$ cat config.mk
export PLATFORM = ihp-sg13g2
export DESIGN_NAME = alu_sequencer
export DESIGN_NICKNAME = d
export VERILOG_FILES = /design/src/rtl/alu_pkg.sv /design/src/rtl/alu_decode.sv /design/src/rtl/alu_sequencer.sv
export SDC_FILE = /design/constraint.sdc
export NUM_CORES = 1
export LEC_CHECK = 0
export BUFFER_PORTS_ARGS = -buffer_cell sg13g2_buf_2
export CORE_ASPECT_RATIO = 1.4
export CORE_MARGIN = 20
export CORE_UTILIZATION = 36
export DETAILED_ROUTE_END_ITERATION = 10
export SLEW_MARGIN = 10
export SYNTH_ARGS = -nofsm -noshare
export SYNTH_HDL_FRONTEND = slang
export SYNTH_HIERARCHICAL = 1
export SYNTH_SLANG_ARGS = --single-unit
$ cat constraint.sdc
create_clock -name clk_in -period 3.8 [get_ports clk_in]
set_input_delay 0.19 -clock clk_in [delete_from_list [all_inputs] [get_ports clk_in]]
set_output_delay 0.19 -clock clk_in [all_outputs]
set_load 0.05 [all_outputs]
$ cat src/rtl/alu_pkg.sv
// Shared ALU opcodes, RISC-V opcode constants and execute-stage types.
package alu_pkg;

  localparam int unsigned XLEN_W = 64;

  localparam logic [2:0] OP_AND = 3'b000;
  localparam logic [2:0] OP_OR  = 3'b001;
  localparam logic [2:0] OP_ADD = 3'b010;
  localparam logic [2:0] OP_SUB = 3'b110;

  localparam logic [6:0] OPC_R      = 7'b0110011;
  localparam logic [6:0] OPC_I      = 7'b0010011;
  localparam logic [6:0] OPC_LOAD   = 7'b0000011;
  localparam logic [6:0] OPC_STORE  = 7'b0100011;
  localparam logic [6:0] OPC_BRANCH = 7'b1100011;

  typedef enum logic [1:0] {
    KIND_REG     = 2'd0,
    KIND_MEM     = 2'd1,
    KIND_BRANCH  = 2'd2,
    KIND_ILLEGAL = 2'd3
  } kind_t;

  typedef enum logic [1:0] {
    ST_IDLE = 2'd0,
    ST_EXEC = 2'd1,
    ST_DONE = 2'd2
  } state_t;

  typedef struct packed {
    logic [2:0]        op;
    logic [XLEN_W-1:0] a;
    logic [XLEN_W-1:0] b;
    kind_t             kind;
    logic [4:0]        rd;
    logic              we;
    logic              bne;
    logic [XLEN_W-1:0] bimm;
  } dec_t;

endpackage

$ cat src/rtl/alu_decode.sv
// Combinational decode of one instruction slot into ALU drive and record fields.
module alu_decode
  import alu_pkg::*;
(
  input  logic [31:0]       instr,
  input  logic [XLEN_W-1:0] rs1,
  input  logic [XLEN_W-1:0] rs2,
  output dec_t              dec_c
);

  logic [6:0]        opcode;
  logic [2:0]        funct3;
  logic [6:0]        funct7;
  logic [XLEN_W-1:0] imm_i;
  logic [XLEN_W-1:0] imm_s;
  logic              legal;
  logic              unused_rs1_field;

  assign opcode = instr[6:0];
  assign funct3 = instr[14:12];
  assign funct7 = instr[31:25];
  assign imm_i  = {{(XLEN_W-12){instr[31]}}, instr[31:20]};
  assign imm_s  = {{(XLEN_W-12){instr[31]}}, instr[31:25], instr[11:7]};
  // Register specifiers are resolved upstream; only their data arrives here.
  assign unused_rs1_field = ^instr[19:15];

  always_comb begin
    legal      = 1'b1;
    dec_c      = '0;
    dec_c.op   = OP_ADD;
    dec_c.a    = rs1;
    dec_c.b    = rs2;
    dec_c.kind = KIND_REG;
    case (opcode)
      OPC_R: begin
        if (funct3 == 3'b000 && funct7 == 7'b0000000)      dec_c.op = OP_ADD;
        else if (funct3 == 3'b000 && funct7 == 7'b0100000) dec_c.op = OP_SUB;
        else if (funct3 == 3'b111)                         dec_c.op = OP_AND;
        else if (funct3 == 3'b110)                         dec_c.op = OP_OR;
        else                                               legal = 1'b0;
      end
      OPC_I: begin
        dec_c.b = imm_i;
        case (funct3)
          3'b000:  dec_c.op = OP_ADD;
          3'b111:  dec_c.op = OP_AND;
          3'b110:  dec_c.op = OP_OR;
          default: legal = 1'b0;
        endcase
      end
      OPC_LOAD: begin
        dec_c.b    = imm_i;
        dec_c.kind = KIND_MEM;
      end
      OPC_STORE: begin
        dec_c.b    = imm_s;
        dec_c.kind = KIND_MEM;
      end
      OPC_BRANCH: begin
        dec_c.op   = OP_SUB;
        dec_c.kind = KIND_BRANCH;
        if (funct3 != 3'b000 && funct3 != 3'b001) legal = 1'b0;
      end
      default: legal = 1'b0;
    endcase
    // Illegal slots still drive a harmless ADD of zeros into the ALU.
    if (!legal) begin
      dec_c.op   = OP_ADD;
      dec_c.a    = '0;
      dec_c.b    = '0;
      dec_c.kind = KIND_ILLEGAL;
    end
    dec_c.rd   = (dec_c.kind == KIND_REG) ? instr[11:7] : 5'd0;
    dec_c.we   = (dec_c.kind == KIND_REG) && (instr[11:7] != 5'd0);
    dec_c.bne  = instr[12];
    dec_c.bimm = {{(XLEN_W-13){instr[31]}}, instr[31], instr[7], instr[30:25], instr[11:8], 1'b0};
  end

endmodule

$ cat src/rtl/alu_sequencer.sv
// Execute-stage front end: registers ALU drive on acceptance, captures the
// ALU result one cycle later and holds a writeback/branch record until taken.
module alu_sequencer
  import alu_pkg::*;
#(
  parameter int unsigned XLEN = 64
) (
  input  logic            clk_in,
  input  logic            reset_in,
  input  logic            instr_valid_in,
  output logic            instr_ready_out,
  input  logic [31:0]     instr_in,
  input  logic [XLEN-1:0] pc_in,
  input  logic [XLEN-1:0] rs1_data_in,
  input  logic [XLEN-1:0] rs2_data_in,
  output logic [XLEN-1:0] operand1_out,
  output logic [XLEN-1:0] operand2_out,
  output logic [2:0]      aluOpcode_out,
  input  logic [XLEN-1:0] aluResult_in,
  input  logic            aluZero_in,
  output logic            wb_valid_out,
  input  logic            wb_ready_in,
  output logic [1:0]      wb_kind_out,
  output logic [4:0]      wb_rd_out,
  output logic            wb_we_out,
  output logic [XLEN-1:0] wb_data_out,
  output logic            branch_taken_out,
  output logic [XLEN-1:0] branch_target_out
);

  state_t          state;
  dec_t            dec_c;
  logic            accept_c;
  kind_t           kind_q;
  logic [4:0]      rd_q;
  logic            we_q;
  logic            bne_q;
  logic [XLEN-1:0] target_q;

  alu_decode u_decode (
    .instr (instr_in),
    .rs1   (rs1_data_in),
    .rs2   (rs2_data_in),
    .dec_c (dec_c)
  );

  // A finished record frees the slot in the same cycle the consumer takes it.
  assign instr_ready_out = (state == ST_IDLE) || ((state == ST_DONE) && wb_ready_in);
  assign accept_c        = instr_valid_in && instr_ready_out;

  always_ff @(posedge clk_in) begin
    if (reset_in) begin
      state             <= ST_IDLE;
      aluOpcode_out     <= OP_ADD;
      operand1_out      <= '0;
      operand2_out      <= '0;
      kind_q            <= KIND_REG;
      rd_q              <= '0;
      we_q              <= 1'b0;
      bne_q             <= 1'b0;
      target_q          <= '0;
      wb_valid_out      <= 1'b0;
      wb_kind_out       <= '0;
      wb_rd_out         <= '0;
      wb_we_out         <= 1'b0;
      wb_data_out       <= '0;
      branch_taken_out  <= 1'b0;
      branch_target_out <= '0;
    end else begin
      if (accept_c) begin
        aluOpcode_out <= dec_c.op;
        operand1_out  <= dec_c.a;
        operand2_out  <= dec_c.b;
        kind_q        <= dec_c.kind;
        rd_q          <= dec_c.rd;
        we_q          <= dec_c.we;
        bne_q         <= dec_c.bne;
        target_q      <= (dec_c.kind == KIND_BRANCH) ? pc_in + dec_c.bimm : '0;
      end
      case (state)
        ST_IDLE: if (accept_c) state <= ST_EXEC;
        ST_EXEC: begin
          wb_valid_out      <= 1'b1;
          wb_kind_out       <= kind_q;
          wb_rd_out         <= rd_q;
          wb_we_out         <= we_q;
          wb_data_out       <= aluResult_in;
          branch_taken_out  <= (kind_q == KIND_BRANCH) && (aluZero_in ^ bne_q);
          branch_target_out <= target_q;
          state             <= ST_DONE;
        end
        ST_DONE: begin
          if (wb_ready_in) begin
            wb_valid_out <= 1'b0;
            state        <= accept_c ? ST_EXEC : ST_IDLE;
          end
        end
        default: state <= ST_IDLE;
      endcase
    end
  end

endmodule

Word level (Yosys, flattened, before mapping)

Cells that the tools add are included.

Flip-flop bits (word level): 344
Output and inout bits: 270

Add/subtract/negate cells: 1
Equality and inequality tests: 15
Multiplexer cells: 24
Bitwise logic cells: 1
Reduce and logical (&&, ||, !) cells: 20

Operators with widths:

| cell                                           | count |
|---|---|
| two-way mux 133 bit                            | 1 |
| one-hot mux 64 bit (2 select lines)            | 1 |
| adder 64 bit                                   | 1 |
| two-way mux 64 bit                             | 1 |
| == test 7 x 6 -> 1 bit (second input constant) | 3 |
| two-way mux 3 bit                              | 3 |
| one-hot mux 3 bit (3 select lines)             | 1 |
| two-way mux 1 bit                              | 8 |
| one-hot mux 2 bit (2 select lines)             | 2 |
| == test 7 x 2 -> 1 bit (second input constant) | 1 |
| == test 7 x 5 -> 1 bit (second input constant) | 1 |
| == test 7 bit (second input constant)          | 1 |
| logical AND 1 bit                              | 7 |
| logical NOT 7 bit                              | 1 |
| == test 2 bit (second input constant)          | 3 |
| == test 3 bit (second input constant)          | 2 |
| two-way mux 2 bit                              | 3 |
| one-hot mux 2 bit (3 select lines)             | 1 |
| two-way mux 5 bit                              | 1 |
| nonzero test 5 bit                             | 1 |
| logical NOT 2 bit                              | 2 |
| != test 2 bit (second input constant)          | 2 |
| one-hot mux 1 bit (4 select lines)             | 1 |
| AND reduction 2 bit                            | 2 |
| other kinds (10)                               | 11 |

Logic depth before layout (Yosys ltp)

Gate-level depths: netlist (run 1).

Depth after elaboration: 9
Gate-level depth with buffers: 23
Mapped depth without buffers: 17

By module

Netlist (run 1), hierarchy kept.

By module, submodules not included:

| module        | times used | cells each | area an instance (sq um) |
|---|---|---|---|
| alu_sequencer | 1          | 2239       | 33509.5 |
| alu_decode    | 1          | 352        | 3225.6 |

Worst setup path after synthesis (run 1)

Ideal clock, no wire load.

Path kind: input port to flip-flop
From: input port instr_in[11]
To: register target_q[62]
Arrival time: 2.345 ns
Setup slack: 1.325 ns
Stages on the path: 21
Cell sequence: buf_1 buf_4 a21o_1 a221oi_1 nor3_1 o21ai_1 nand3_1 buf_4 a221oi_1 o21ai_1 buf_4 a221oi_1 inv_1 a221oi_1 nor2b_1 a221oi_1 nor4_2 o21ai_1 nand2_1 xnor2_1 o21ai_1

Word-level cells in the longest chain between the ends: 2

RTL lines:

| what                   | RTL line            | RTL |
|---|---|---|
| start: declaration     | alu_sequencer.sv:12 | `input logic [31:0] instr_in,` |
| adder 64 bit           | alu_sequencer.sv:78 | `target_q <= (dec_c.kind == KIND_BRANCH) ? pc_in + dec_c.bimm : '0;` |
| two-way mux 64 bit     | alu_sequencer.sv:78 |  |
| end signal: assignment | alu_sequencer.sv:78 |  |
| end: declaration       | alu_sequencer.sv:38 | `logic [XLEN-1:0] target_q;` |

Every way passes these cells.
A chain may end at the register's enable or synchronous reset.

Final worst setup path (run 1)

From: input port instr_in[31]
To: register target_q[61]

Word-level cells in the longest chain between the ends: 8
Elaborated cells on any way between the ends: 11

RTL lines:

| what                                                 | RTL line |
|---|---|
| branches (longest 7 deep; another with adder 64 bit) | -- |
| two-way mux 64 bit (*)                               | alu_sequencer.sv:78 |

Every way passes the cells marked *.

==> out/qor.yml, run 1 <==
outcome: "completed"
netlist_area_um2: 36700
synth_top_area_share_pct: 45.9
grtUsagemetal4_pct: 0
start_point_of_the_critical_path: "instr_in[31]"
dpl_cell_area_um2: 43300
post-cts-setup-buffer-count: 0
worst_slew_pin_slew_ns: 0.567
ctsResizeCount: 0
layout.filler_cells: 6330
post_synthesis_mux_area_share_pct: 0.0494
cts_tree: "built"
hpwlAfterDp_um: 78300
layout.cell_area.non_filler_um2: 45900
gp_congestion: 0.621
yosys.area.top_type: "sg13g2_dfrbpq_1"
fin_crit_sh_pct: 80.3
synth_common_cells: "sg13g2_nand2_1, sg13g2_a21oi_1, sg13g2_dfrbpq_1"
clock_latency_ns: 0.29
grt_util_metal2_pct: 21.9
clk_root_buffer_cell: "sg13g2_buf_16"
hold_start: "aluResult_in[16]"
most_used_routing_layer: "Metal2"
report.final.slew_viol_count: 0
drv_fanout: 0
count_of_unique_library_cells_instantiated_by_yosys: 39
metal3_wirelength_um: 44300
syn_avg_cell_area_um2: 14.2
post-layout-total-power_mw: 9.19
wl_metal4_um: 1650
worst-endpoint-arrival_ns: 3.21
clkSinkCount: 344
nNetsFinal: 3766
ys_dominant_reg_cell: "sg13g2_dfrbpq_1"
drt-total-wl_um: 94400
total_number_of_h_tree_levels: 3
die_width_um: 310
synth-seq-cells: 344
synth_compound_area_share_pct: 17.3
yosys.area_share.xor_xnor_pct: 5.02
detail_route.wirelength.metal2_um: 48400
max-vdd-ir-drop_mv: 5.62
p_per_area_nw_per_um2: 200
critical_path.startpoint_type: "primary input"
globalRoutemetal3Util_pct: 15.6
detail_route.first_pass.iterations: 4
die_y_um: 418
setup-tns-final_ns: 0
syn2layout_area_growth_pct: 24.9
antenna_cells_inserted: 0
synthSimpleGateAreaFrac_pct: 23.0
cts.reportedPaths.clkPinSlew_ns: 0.03
final.hold.worst_slack_ns: 0.0737
ys_seq_area_share_pct: 45.9
design.die.area_um2: 130000
grt_remaining_overflow: 0
most_numerous_cell_in_the_yosys_netlist: "sg13g2_nand2_1"
setup-violations-final: 0
nWellTaps: 0
total_leakage_power_nw: 3630
cap_viol_max_count: 0
synth_cells: 2591
start_util_pct: 36.4
min-delay-path-class: "primary input to flop"
synthesis.yosys.warnings: 4
cts_buffers: 52
combinational_family_with_the_most_area_after_synthesis: "simple AND/OR/NAND/NOR gates"
grt_max_degree: 9
max_freq_mhz: 328
cts_hold_buf: 0
crit_required_ns: 3.96
antenna_violations_before_repair: 0
post_synth_main_area_contributors: "sg13g2_dfrbpq_1, sg13g2_nand2_1, sg13g2_a21oi_1, sg13g2_buf_1, sg13g2_o21ai_1"
drc_errors: 0
antenna_left: 0
routed_wire_length_per_instance_um: 27.1
number_of_global_route_vias_before_repair: 18900
grt_setup_unrepaired: "false"
grt_first_pass_wirelength_um: 138000
finalHoldViolCount: 0
timing.final.crit_period_ns: 3.05
drt_iter0_drc: 935
timing.rr.start: "state[1]"
buffer_ports.inserted: 557
core_area_um2: 101000
placement_rows: 99
route.detailed.vias_per_inst: 5.41
top_level_ports: 563
critical_path.endpoint_type: "flop"
globalRouteTotalUtil_pct: 9.22
timing.slew.headroom_pct: 77.4
skew_ns: 0.00669
timing_worst_setup_path_type: "primary input to flop"
crit_fanout: 8
clock_tree.buffer_depth: 3
dr_total_vias: 18800
post_route_cells_drive_above_1_share_pct: 18.3
==> report_power, final <==
part	internal [mW]	switching [mW]	total, mW
clock	2.18	1.15	3.33
sequential	4.96	0.0136	4.97
combinational	0.322	0.565	0.887
total	7.46	1.72	9.19
==> path summary, 6_finish.rpt <==
kind	endpoint	slack (ns)	cells after the start
max	target_q[61]	0.75	20
min	wb_data_out[16]	0.07	3
min reg2reg	target_q[57]	0.29	2
max reg2reg	target_q[39]	1.62	9
==> metal layers <==
layer	up-vias	part of all wire [%]
Metal1	10100	-
Metal4	2	1.7
Metal5	-	0.0011
Metal2	8350	51
Metal3	302	47
==> registers in the layout, summed over array words and instances (netlist names), 2 cells and up <==
name / flops
aluOpcode_out: 3
branch_target_out: 64
kind_q: 2
operand1_out: 64
operand2_out: 64
rd_q: 5
state: 2
target_q: 64
wb_data_out: 64
wb_kind_out: 2
wb_rd_out: 5
==> cell usage in the layout, fill, tap and decap left out, types with 2 or more instances in the layout <==
cell type / netlist / final
sg13g2_nor3_2: 2 / 2
sg13g2_a21o_1: 32 / 32
sg13g2_buf_16: 6 / 57
sg13g2_o21ai_1: 154 / 154
sg13g2_xor2_1: 62 / 62
sg13g2_or2_1: 18 / 18
sg13g2_or4_1: 3 / 3
sg13g2_and2_1: 33 / 33
sg13g2_nor2_1: 133 / 133
sg13g2_nand2b_1: 21 / 21
sg13g2_buf_1: 272 / 251
sg13g2_nand4_1: 10 / 10
sg13g2_a22oi_1: 77 / 77
sg13g2_nand3_1: 38 / 38
sg13g2_nor4_2: 5 / 5
sg13g2_nor2b_1: 82 / 82
sg13g2_nand2_1: 680 / 680
sg13g2_nand3b_1: 6 / 6
sg13g2_nor4_1: 3 / 3
sg13g2_xnor2_1: 65 / 65
sg13g2_dfrbpq_1: 344 / 344
sg13g2_buf_2: 33 / 560
sg13g2_a221oi_1: 33 / 33
sg13g2_inv_1: 62 / 62
sg13g2_a21oi_1: 356 / 356
sg13g2_tiehi: 1 / 344
sg13g2_and3_1: 7 / 7
sg13g2_nor2_2: 5 / 5
sg13g2_nor3_1: 24 / 24
==> cells by family (layout without fill, tap and decap cells) <==
| logic type | Yosys count | count (layout) |
|---|---|---|
| DFF | 344 | 344 |
| and+or+nand+nor | 1075 | 1075 |
| AOI/OAI and AO/OA | 653 | 653 |
| muxes | 1 | 1 |
| buffers and inverters | 389 | 931 |
| other | 2 | 345 |
| xor gates and xnor gates | 127 | 127 |
==> cell type report <==
type,instances,area [um^2],area share (%)
clock buffers,57,2590,5.63
inverters,62,337,0.735
multi-input cells,1856,16700,36.4
flip-flops and latches,344,16900,36.7
tie cells,345,2500,5.46
repair buffers,812,6930,15.1
==> worst max-delay path, cell delays in order <==
cell and delay [ns]:
sg13g2_buf_2 0.12, sg13g2_buf_8 0.11, sg13g2_buf_2 0.11, sg13g2_buf_1 0.17, sg13g2_xor2_1 0.18, sg13g2_nand4_1 0.23
sg13g2_or2_1 0.18, sg13g2_or4_1 0.21, sg13g2_a21o_1 0.14, sg13g2_a221oi_1 0.38, sg13g2_a221oi_1 0.19, sg13g2_o21ai_1 0.13
sg13g2_a21o_1 0.13, sg13g2_a22oi_1 0.12, sg13g2_o21ai_1 0.12, sg13g2_a22oi_1 0.10, sg13g2_nor3_1 0.11, sg13g2_o21ai_1 0.09
sg13g2_xnor2_1 0.13, sg13g2_o21ai_1 0.09
==> through the flow <==
stage	cells	setup WS (ns)	util, %
after floorplan	2934	1.33	-
after global placement	3419	0.538	42.9
after detailed placement	3419	0.511	42.9
after CTS	3476	0.838	45.5
after global routing	3476	0.547	45.5
final	3476	0.750	45.5
Power figures use the tool's default switching activity.
==> run 2, diff against run 1 <==
clock period = 2.74 ns   (was 3.8 ns; I/O delays follow)
==> run 2 against run 1 <==
Effect of this change:
- global-route usage up 0.32 points
- wire length up 3.0%
- critical path type unchanged
- combinational power up 54%
- sequential power up 39%
- clock skew down 0.00074 ns
- critical path depth up 4
- non-clock buffer count up 189
==> out/qor.yml, run 2 (synthesized netlist as in run 1, its figures left out) <==
globalRouteTotalUtil_pct: 9.55
hpwlAfterDp_um: 80100
outcome: "completed"
crit_fanout: 8
clock_tree.buffer_depth: 3
post_route_cells_drive_above_1_share_pct: 18.4
worst-r2r-setup-slack_ns: 0.94
syn2layout_area_growth_pct: 30.8
nNetsFinal: 3955
clk_root_buffer_cell: "sg13g2_buf_16"
most-common-layout-cells: "sg13g2_nand2_1, sg13g2_buf_2, sg13g2_a21oi_1"
post-layout-total-power_mw: 12.9
post-place-ws_ns: -0.343
crit_required_ns: 2.89
cts_buffers: 52
drt_iter0_drc: 914
grt_setup_unrepaired: "true"
die_y_um: 418
grt_max_degree: 9
regToRegEndpoint: "target_q[26]"
detail_route.first_pass.iterations: 4
number_of_global_route_vias_before_repair: 19500
fin_crit_sh_pct: 93.8
total_number_of_h_tree_levels: 3
critical_path.endpoint_type: "flop"
dr_total_vias: 19500
cap_viol_max_count: 0
worst-endpoint-arrival_ns: 2.73
report.final.slew_viol_count: 0
cts.reportedPaths.clkPinSlew_ns: 0.02
p_per_area_nw_per_um2: 268
skew_ns: 0.00595
drc_errors: 0
termination_of_the_worst_setup_path: "target_q[61]"
max-vdd-ir-drop_mv: 17.8
routed_wire_length_per_instance_um: 26.5
post-route-worst-setup-slack_ns: 0.169
worst_r2r_path_depth: 9
start_util_pct: 36.4
timing_worst_setup_path_type: "primary input to flop"
timing.rr.start: "state[1]"
antenna_left: 0
placement_rows: 99
gp_congestion: 0.627
critical_path.startpoint_type: "primary input"
clock_latency_ns: 0.29
worst_slew_pin_slew_ns: 0.406
die_width_um: 310
cts_tree: "built"
design.die.area_um2: 130000
nWellTaps: 0
core_area_um2: 101000
worst_path_largest_cell_delay_ns: 0.17
timing.final.crit_period_ns: 2.57
crit_path_cell_trace: "buf_2, buf_8, buf_8, buf_8, buf_2, xor2_1, nand3_1, buf_4, nor2_1, a221oi_1, buf_2, a21o_1, a221oi_1, buf_2, a21oi_1, o21ai_1, a21o_1, a22oi_1, o21ai_1, a22oi_1, nor3_1, o21ai_1, xnor2_1, o21ai_1"
grt_remaining_overflow: 0
min-delay-path-class: "primary input to flop"
layout.cells.most_common: "sg13g2_nand2_1"
drt-total-wl_um: 97200
clkSinkCount: 344
max_freq_mhz: 389
route.detailed.vias_per_inst: 5.32
finalHoldViolCount: 0
drv_fanout: 0
start_point_of_the_critical_path: "instr_in[31]"
setup-violations-final: 0
total_leakage_power_nw: 3540
top_level_ports: 563
buffer_ports.inserted: 557
grt_first_pass_wirelength_um: 143000
antenna_cells_inserted: 0
crit_slowest_cell: "sg13g2_a221oi_1"
antenna_violations_before_repair: 0
timing.slew.headroom_pct: 83.8
-- run 2: cell types whose count changed in the layout (fill, tap and decap cells not counted), sizes merged --
| cell | before | now |
|---|---|---|
| dlygate4sd3 | 0 | 63 |
| buf | 869 | 995 |
-- run 2: how the worst min path moves through the flow --
stage / startpoint / endpoint / slack [ns] / cells after the start
after global placement: rd_q[4] / wb_rd_out[4] / 0.28 / 2
final: aluResult_in[4] / wb_data_out[4] / 0.05 / 3
after detailed placement: rd_q[0] / wb_rd_out[0] / 0.28 / 2
after CTS: aluResult_in[4] / wb_data_out[4] / 0.003 / 3
after floorplan: aluResult_in[0] / wb_data_out[0] / 0.24 / 2
after global routing: aluResult_in[4] / wb_data_out[4] / 0.001 / 3
-- run 2: final cells by class --
| class | count | area (um^2) |
|---|---|---|
| tie cells | 345 | 2500 |
| clock buffers | 57 | 2590 |
| inverters | 62 | 337 |
| fillers | 6147 | 52900 |
| multi-input cells | 1856 | 16700 |
| repair buffers | 1001 | 9080 |
| flip-flops and latches | 344 | 16900 |
-- run 2: timing repair --
item / 4_1_cts / 5_1_grt
hold buffers: 63 / 0
endpoints found under the setup margin: 1 / 7
gates resized for setup: 1 / 5
hold endpoints to repair: 63 / 0
setup buffers: 0 / 2
pin swaps: 0 / 7
-- run 2: metal layers --
metal	part of all wire, %	vias to the layer above	GRT usage (%)	wire length (um)
Metal1	-	10500	-	-
Metal4	2.2	2	0.0684	2150
Metal2	51	8664	22.7	49900
Metal3	46	313	16.0	45100
Metal5	0.010	-	0	10
-- run 2: stage by stage --
step / hold WS (ns) / setup TNS [ns] / cells / utilization [%] / cell area, um^2
5_1_grt: 0.00100 / -0.0478 / 3665 / 47.6 / 48100
2_1_floorplan: 0.243 / 0 / 2934 / - / 39200
3_5_place_dp: 0.284 / -1.90 / 3544 / 44.0 / 44400
6_report: 0.0484 / 0 / 3665 / 47.6 / 48100
3_3_place_gp: 0.278 / -0.112 / 3542 / 44.0 / 44400
4_1_cts: 0.00288 / 0 / 3664 / 47.6 / 48000
-- run 2: critical path, delay by kind of cell --
family          cells  cell delay (ns)
buf+inv             8             0.85
xor+xnor            2             0.25
simple gates        3             0.27
compound gates     11             1.20
-- run 2: power breakdown --
group | internal (mW) | total [mW] | switching (mW)
Clock | 3.02 | 4.60 | 1.58
Combinational | 0.549 | 1.37 | 0.820
Sequential | 6.88 | 6.90 | 0.0201
==> run 3, diff against run 2 <==
CORE_UTILIZATION = 50   (was 36)
CTS_CLUSTER_DIAMETER = 80   (was not set)
PLACE_DENSITY = 0.79   (was not set)
==> run 3 against run 2 <==
Effect of this change:
- final cell count grew 0.49%
- non-clock buffer count rose by 14
- fmax grew 0.17%
- design area hardly changed
- clock power is essentially flat
- via count up 5.2%
- count of clock-buffer cells in the layout is 1 higher
- power about the same
- first-iteration DRC count rose by 25%
- utilization rose by 19 points
- combinational power barely moved
- critical endpoint unchanged
- highest routed layer unchanged
==> out/qor.yml, run 3 (synthesized netlist as in run 1, its figures left out) <==
outcome: "completed"
start_point_of_the_critical_path: "instr_in[31]"
total_leakage_power_nw: 1830
cap_viol_max_count: 0
layout.cell_area.non_filler_um2: 48000
syn2layout_area_growth_pct: 30.7
worst_r2r_path_depth: 10
crit_fanout: 8
layout.cells.most_common: "sg13g2_nand2_1"
placement_rows: 84
critical_path.startpoint_type: "primary input"
worst_path_largest_cell_delay_ns: 0.21
finalHoldViolCount: 0
total_number_of_h_tree_levels: 3
antenna_violations_before_repair: 0
globalRouteTotalUtil_pct: 12.7
termination_of_the_worst_setup_path: "target_q[61]"
antenna_cells_inserted: 0
timing.rr.start: "state[1]"
clk_root_buffer_cell: "sg13g2_buf_16"
cts_buffers: 53
die_y_um: 361
crit_path_cell_trace: "buf_2, buf_4, buf_2, buf_1, xor2_1, nand2_1, nor2b_1, nor2_1, or4_1, a21o_1, a221oi_1, buf_2, a221oi_1, o21ai_1, a21o_1, a22oi_1, o21ai_1, a22oi_1, nor3_1, o21ai_1, xnor2_1, o21ai_1"
timing.slew.headroom_pct: 83.1
start_util_pct: 50.6
timing_worst_setup_path_type: "primary input to flop"
post-layout-total-power_mw: 12.9
layout.filler_cells: 3618
worst-r2r-setup-slack_ns: 0.79
nWellTaps: 0
crit_slowest_cell: "sg13g2_or4_1"
most-common-layout-cells: "sg13g2_nand2_1, sg13g2_buf_2, sg13g2_buf_1"
grt_remaining_overflow: 0
hpwlAfterDp_um: 79400
setup-tns-final_ns: 0
antenna_left: 0
report.final.slew_viol_count: 0
worst_slew_pin_slew_ns: 0.423
timing.final.crit_period_ns: 2.57
drc_errors: 0
route.detailed.vias_per_inst: 5.57
skew_ns: 0.00694
detail_route.first_pass.iterations: 5
crit_required_ns: 2.89
dpl_cell_area_um2: 44600
nNetsFinal: 3970
core_area_um2: 72500
max-vdd-ir-drop_mv: 8.23
routed_wire_length_per_instance_um: 26.4
gp_congestion: 0.659
cts.reportedPaths.clkPinSlew_ns: 0.02
post_route_cells_drive_above_1_share_pct: 18.0
drv_fanout: 0
p_per_area_nw_per_um2: 268
grt_setup_unrepaired: "false"
final.hold.worst_slack_ns: 0.0454
regToRegEndpoint: "operand2_out[14]"
max_freq_mhz: 390
setup-violations-final: 0
number_of_global_route_vias_before_repair: 20300
drt-total-wl_um: 97200
clkSinkCount: 344
clock_tree.buffer_depth: 3
metal3_wirelength_um: 45700
cts_tree: "built"
top_level_ports: 563
min-delay-path-class: "primary input to flop"
fin_crit_sh_pct: 93.7
worst-endpoint-arrival_ns: 2.72
detail_route.wirelength.metal2_um: 47000
grt_first_pass_wirelength_um: 145000
drt_iter0_drc: 1140
buffer_ports.inserted: 557
dr_total_vias: 20500
critical_path.most_common_cell: "sg13g2_o21ai_1"
critical_path.endpoint_type: "flop"
die_width_um: 269
design.die.area_um2: 97100
wl_metal4_um: 4350
clock_latency_ns: 0.28
grt_max_degree: 9
==> run 3: critical path, delay by kind of cell <==
family / cells / cell delay [ns]
and+or+nand+nor: 5 / 0.55
AOI/OAI and AO/OA: 10 / 1.10
xor gates and xnor gates: 2 / 0.27
buffers and inverters: 5 / 0.65
==> run 3: where the power goes <==
part           total (mW)  internal (mW)  switching, mW
Clock                4.59           3.05           1.53
Sequential           6.90           6.88         0.0217
Combinational        1.38          0.548          0.827
Total                12.9           10.5           2.38
==> run 3: how the worst min path moves through the flow <==
stage,start,endpoint,slack (ns),cells past startpoint
floorplan,aluResult_in[0],wb_data_out[0],0.24,2
global placement,target_q[58],target_q[58],0.27,2
detailed placement,target_q[62],target_q[62],0.28,2
CTS,aluResult_in[37],wb_data_out[37],0.0003,3
global route,aluResult_in[8],wb_data_out[8],0.02,3
finish,aluResult_in[55],wb_data_out[55],0.05,3
==> run 3: per-layer routing <==
layer	up-vias	track usage, %	share of wire (%)
Metal2	9290	30.1	48
Metal3	669	21.1	47
Metal1	10500	-	-
Metal4	10	0.526	4.5
Metal5	-	0	0.16
==> run 3: layout make-up <==
type                       instances  area, um^2  area share, %
inverter                          62         337          0.703
timing repair buffer            1015        9000           18.7
clock inverter                     3        20.0         0.0416
tie                              345        2500           5.21
sequential                       344       16900           35.1
clock buffer                      58        2610           5.43
multi-input combinational       1856       16700           34.8
==> run 3: through the flow <==
stage / std cells / setup slack [ns] / utilization (%)
floorplan: 2934 / 0.318 / -
global placement: 3573 / -0.0793 / 61.4
detailed placement: 3573 / -0.207 / 61.4
CTS: 3681 / 0.113 / 66.1
global route: 3683 / 0.0197 / 66.2
finish: 3683 / 0.174 / 66.2
==> run 3: timing repair <==
action	4_1_cts	5_1_grt
gates resized for setup	0	8
hold endpoints to repair	49	0
setup buffers	0	2
hold buffers	47	0
setup endpoints to repair	0	5
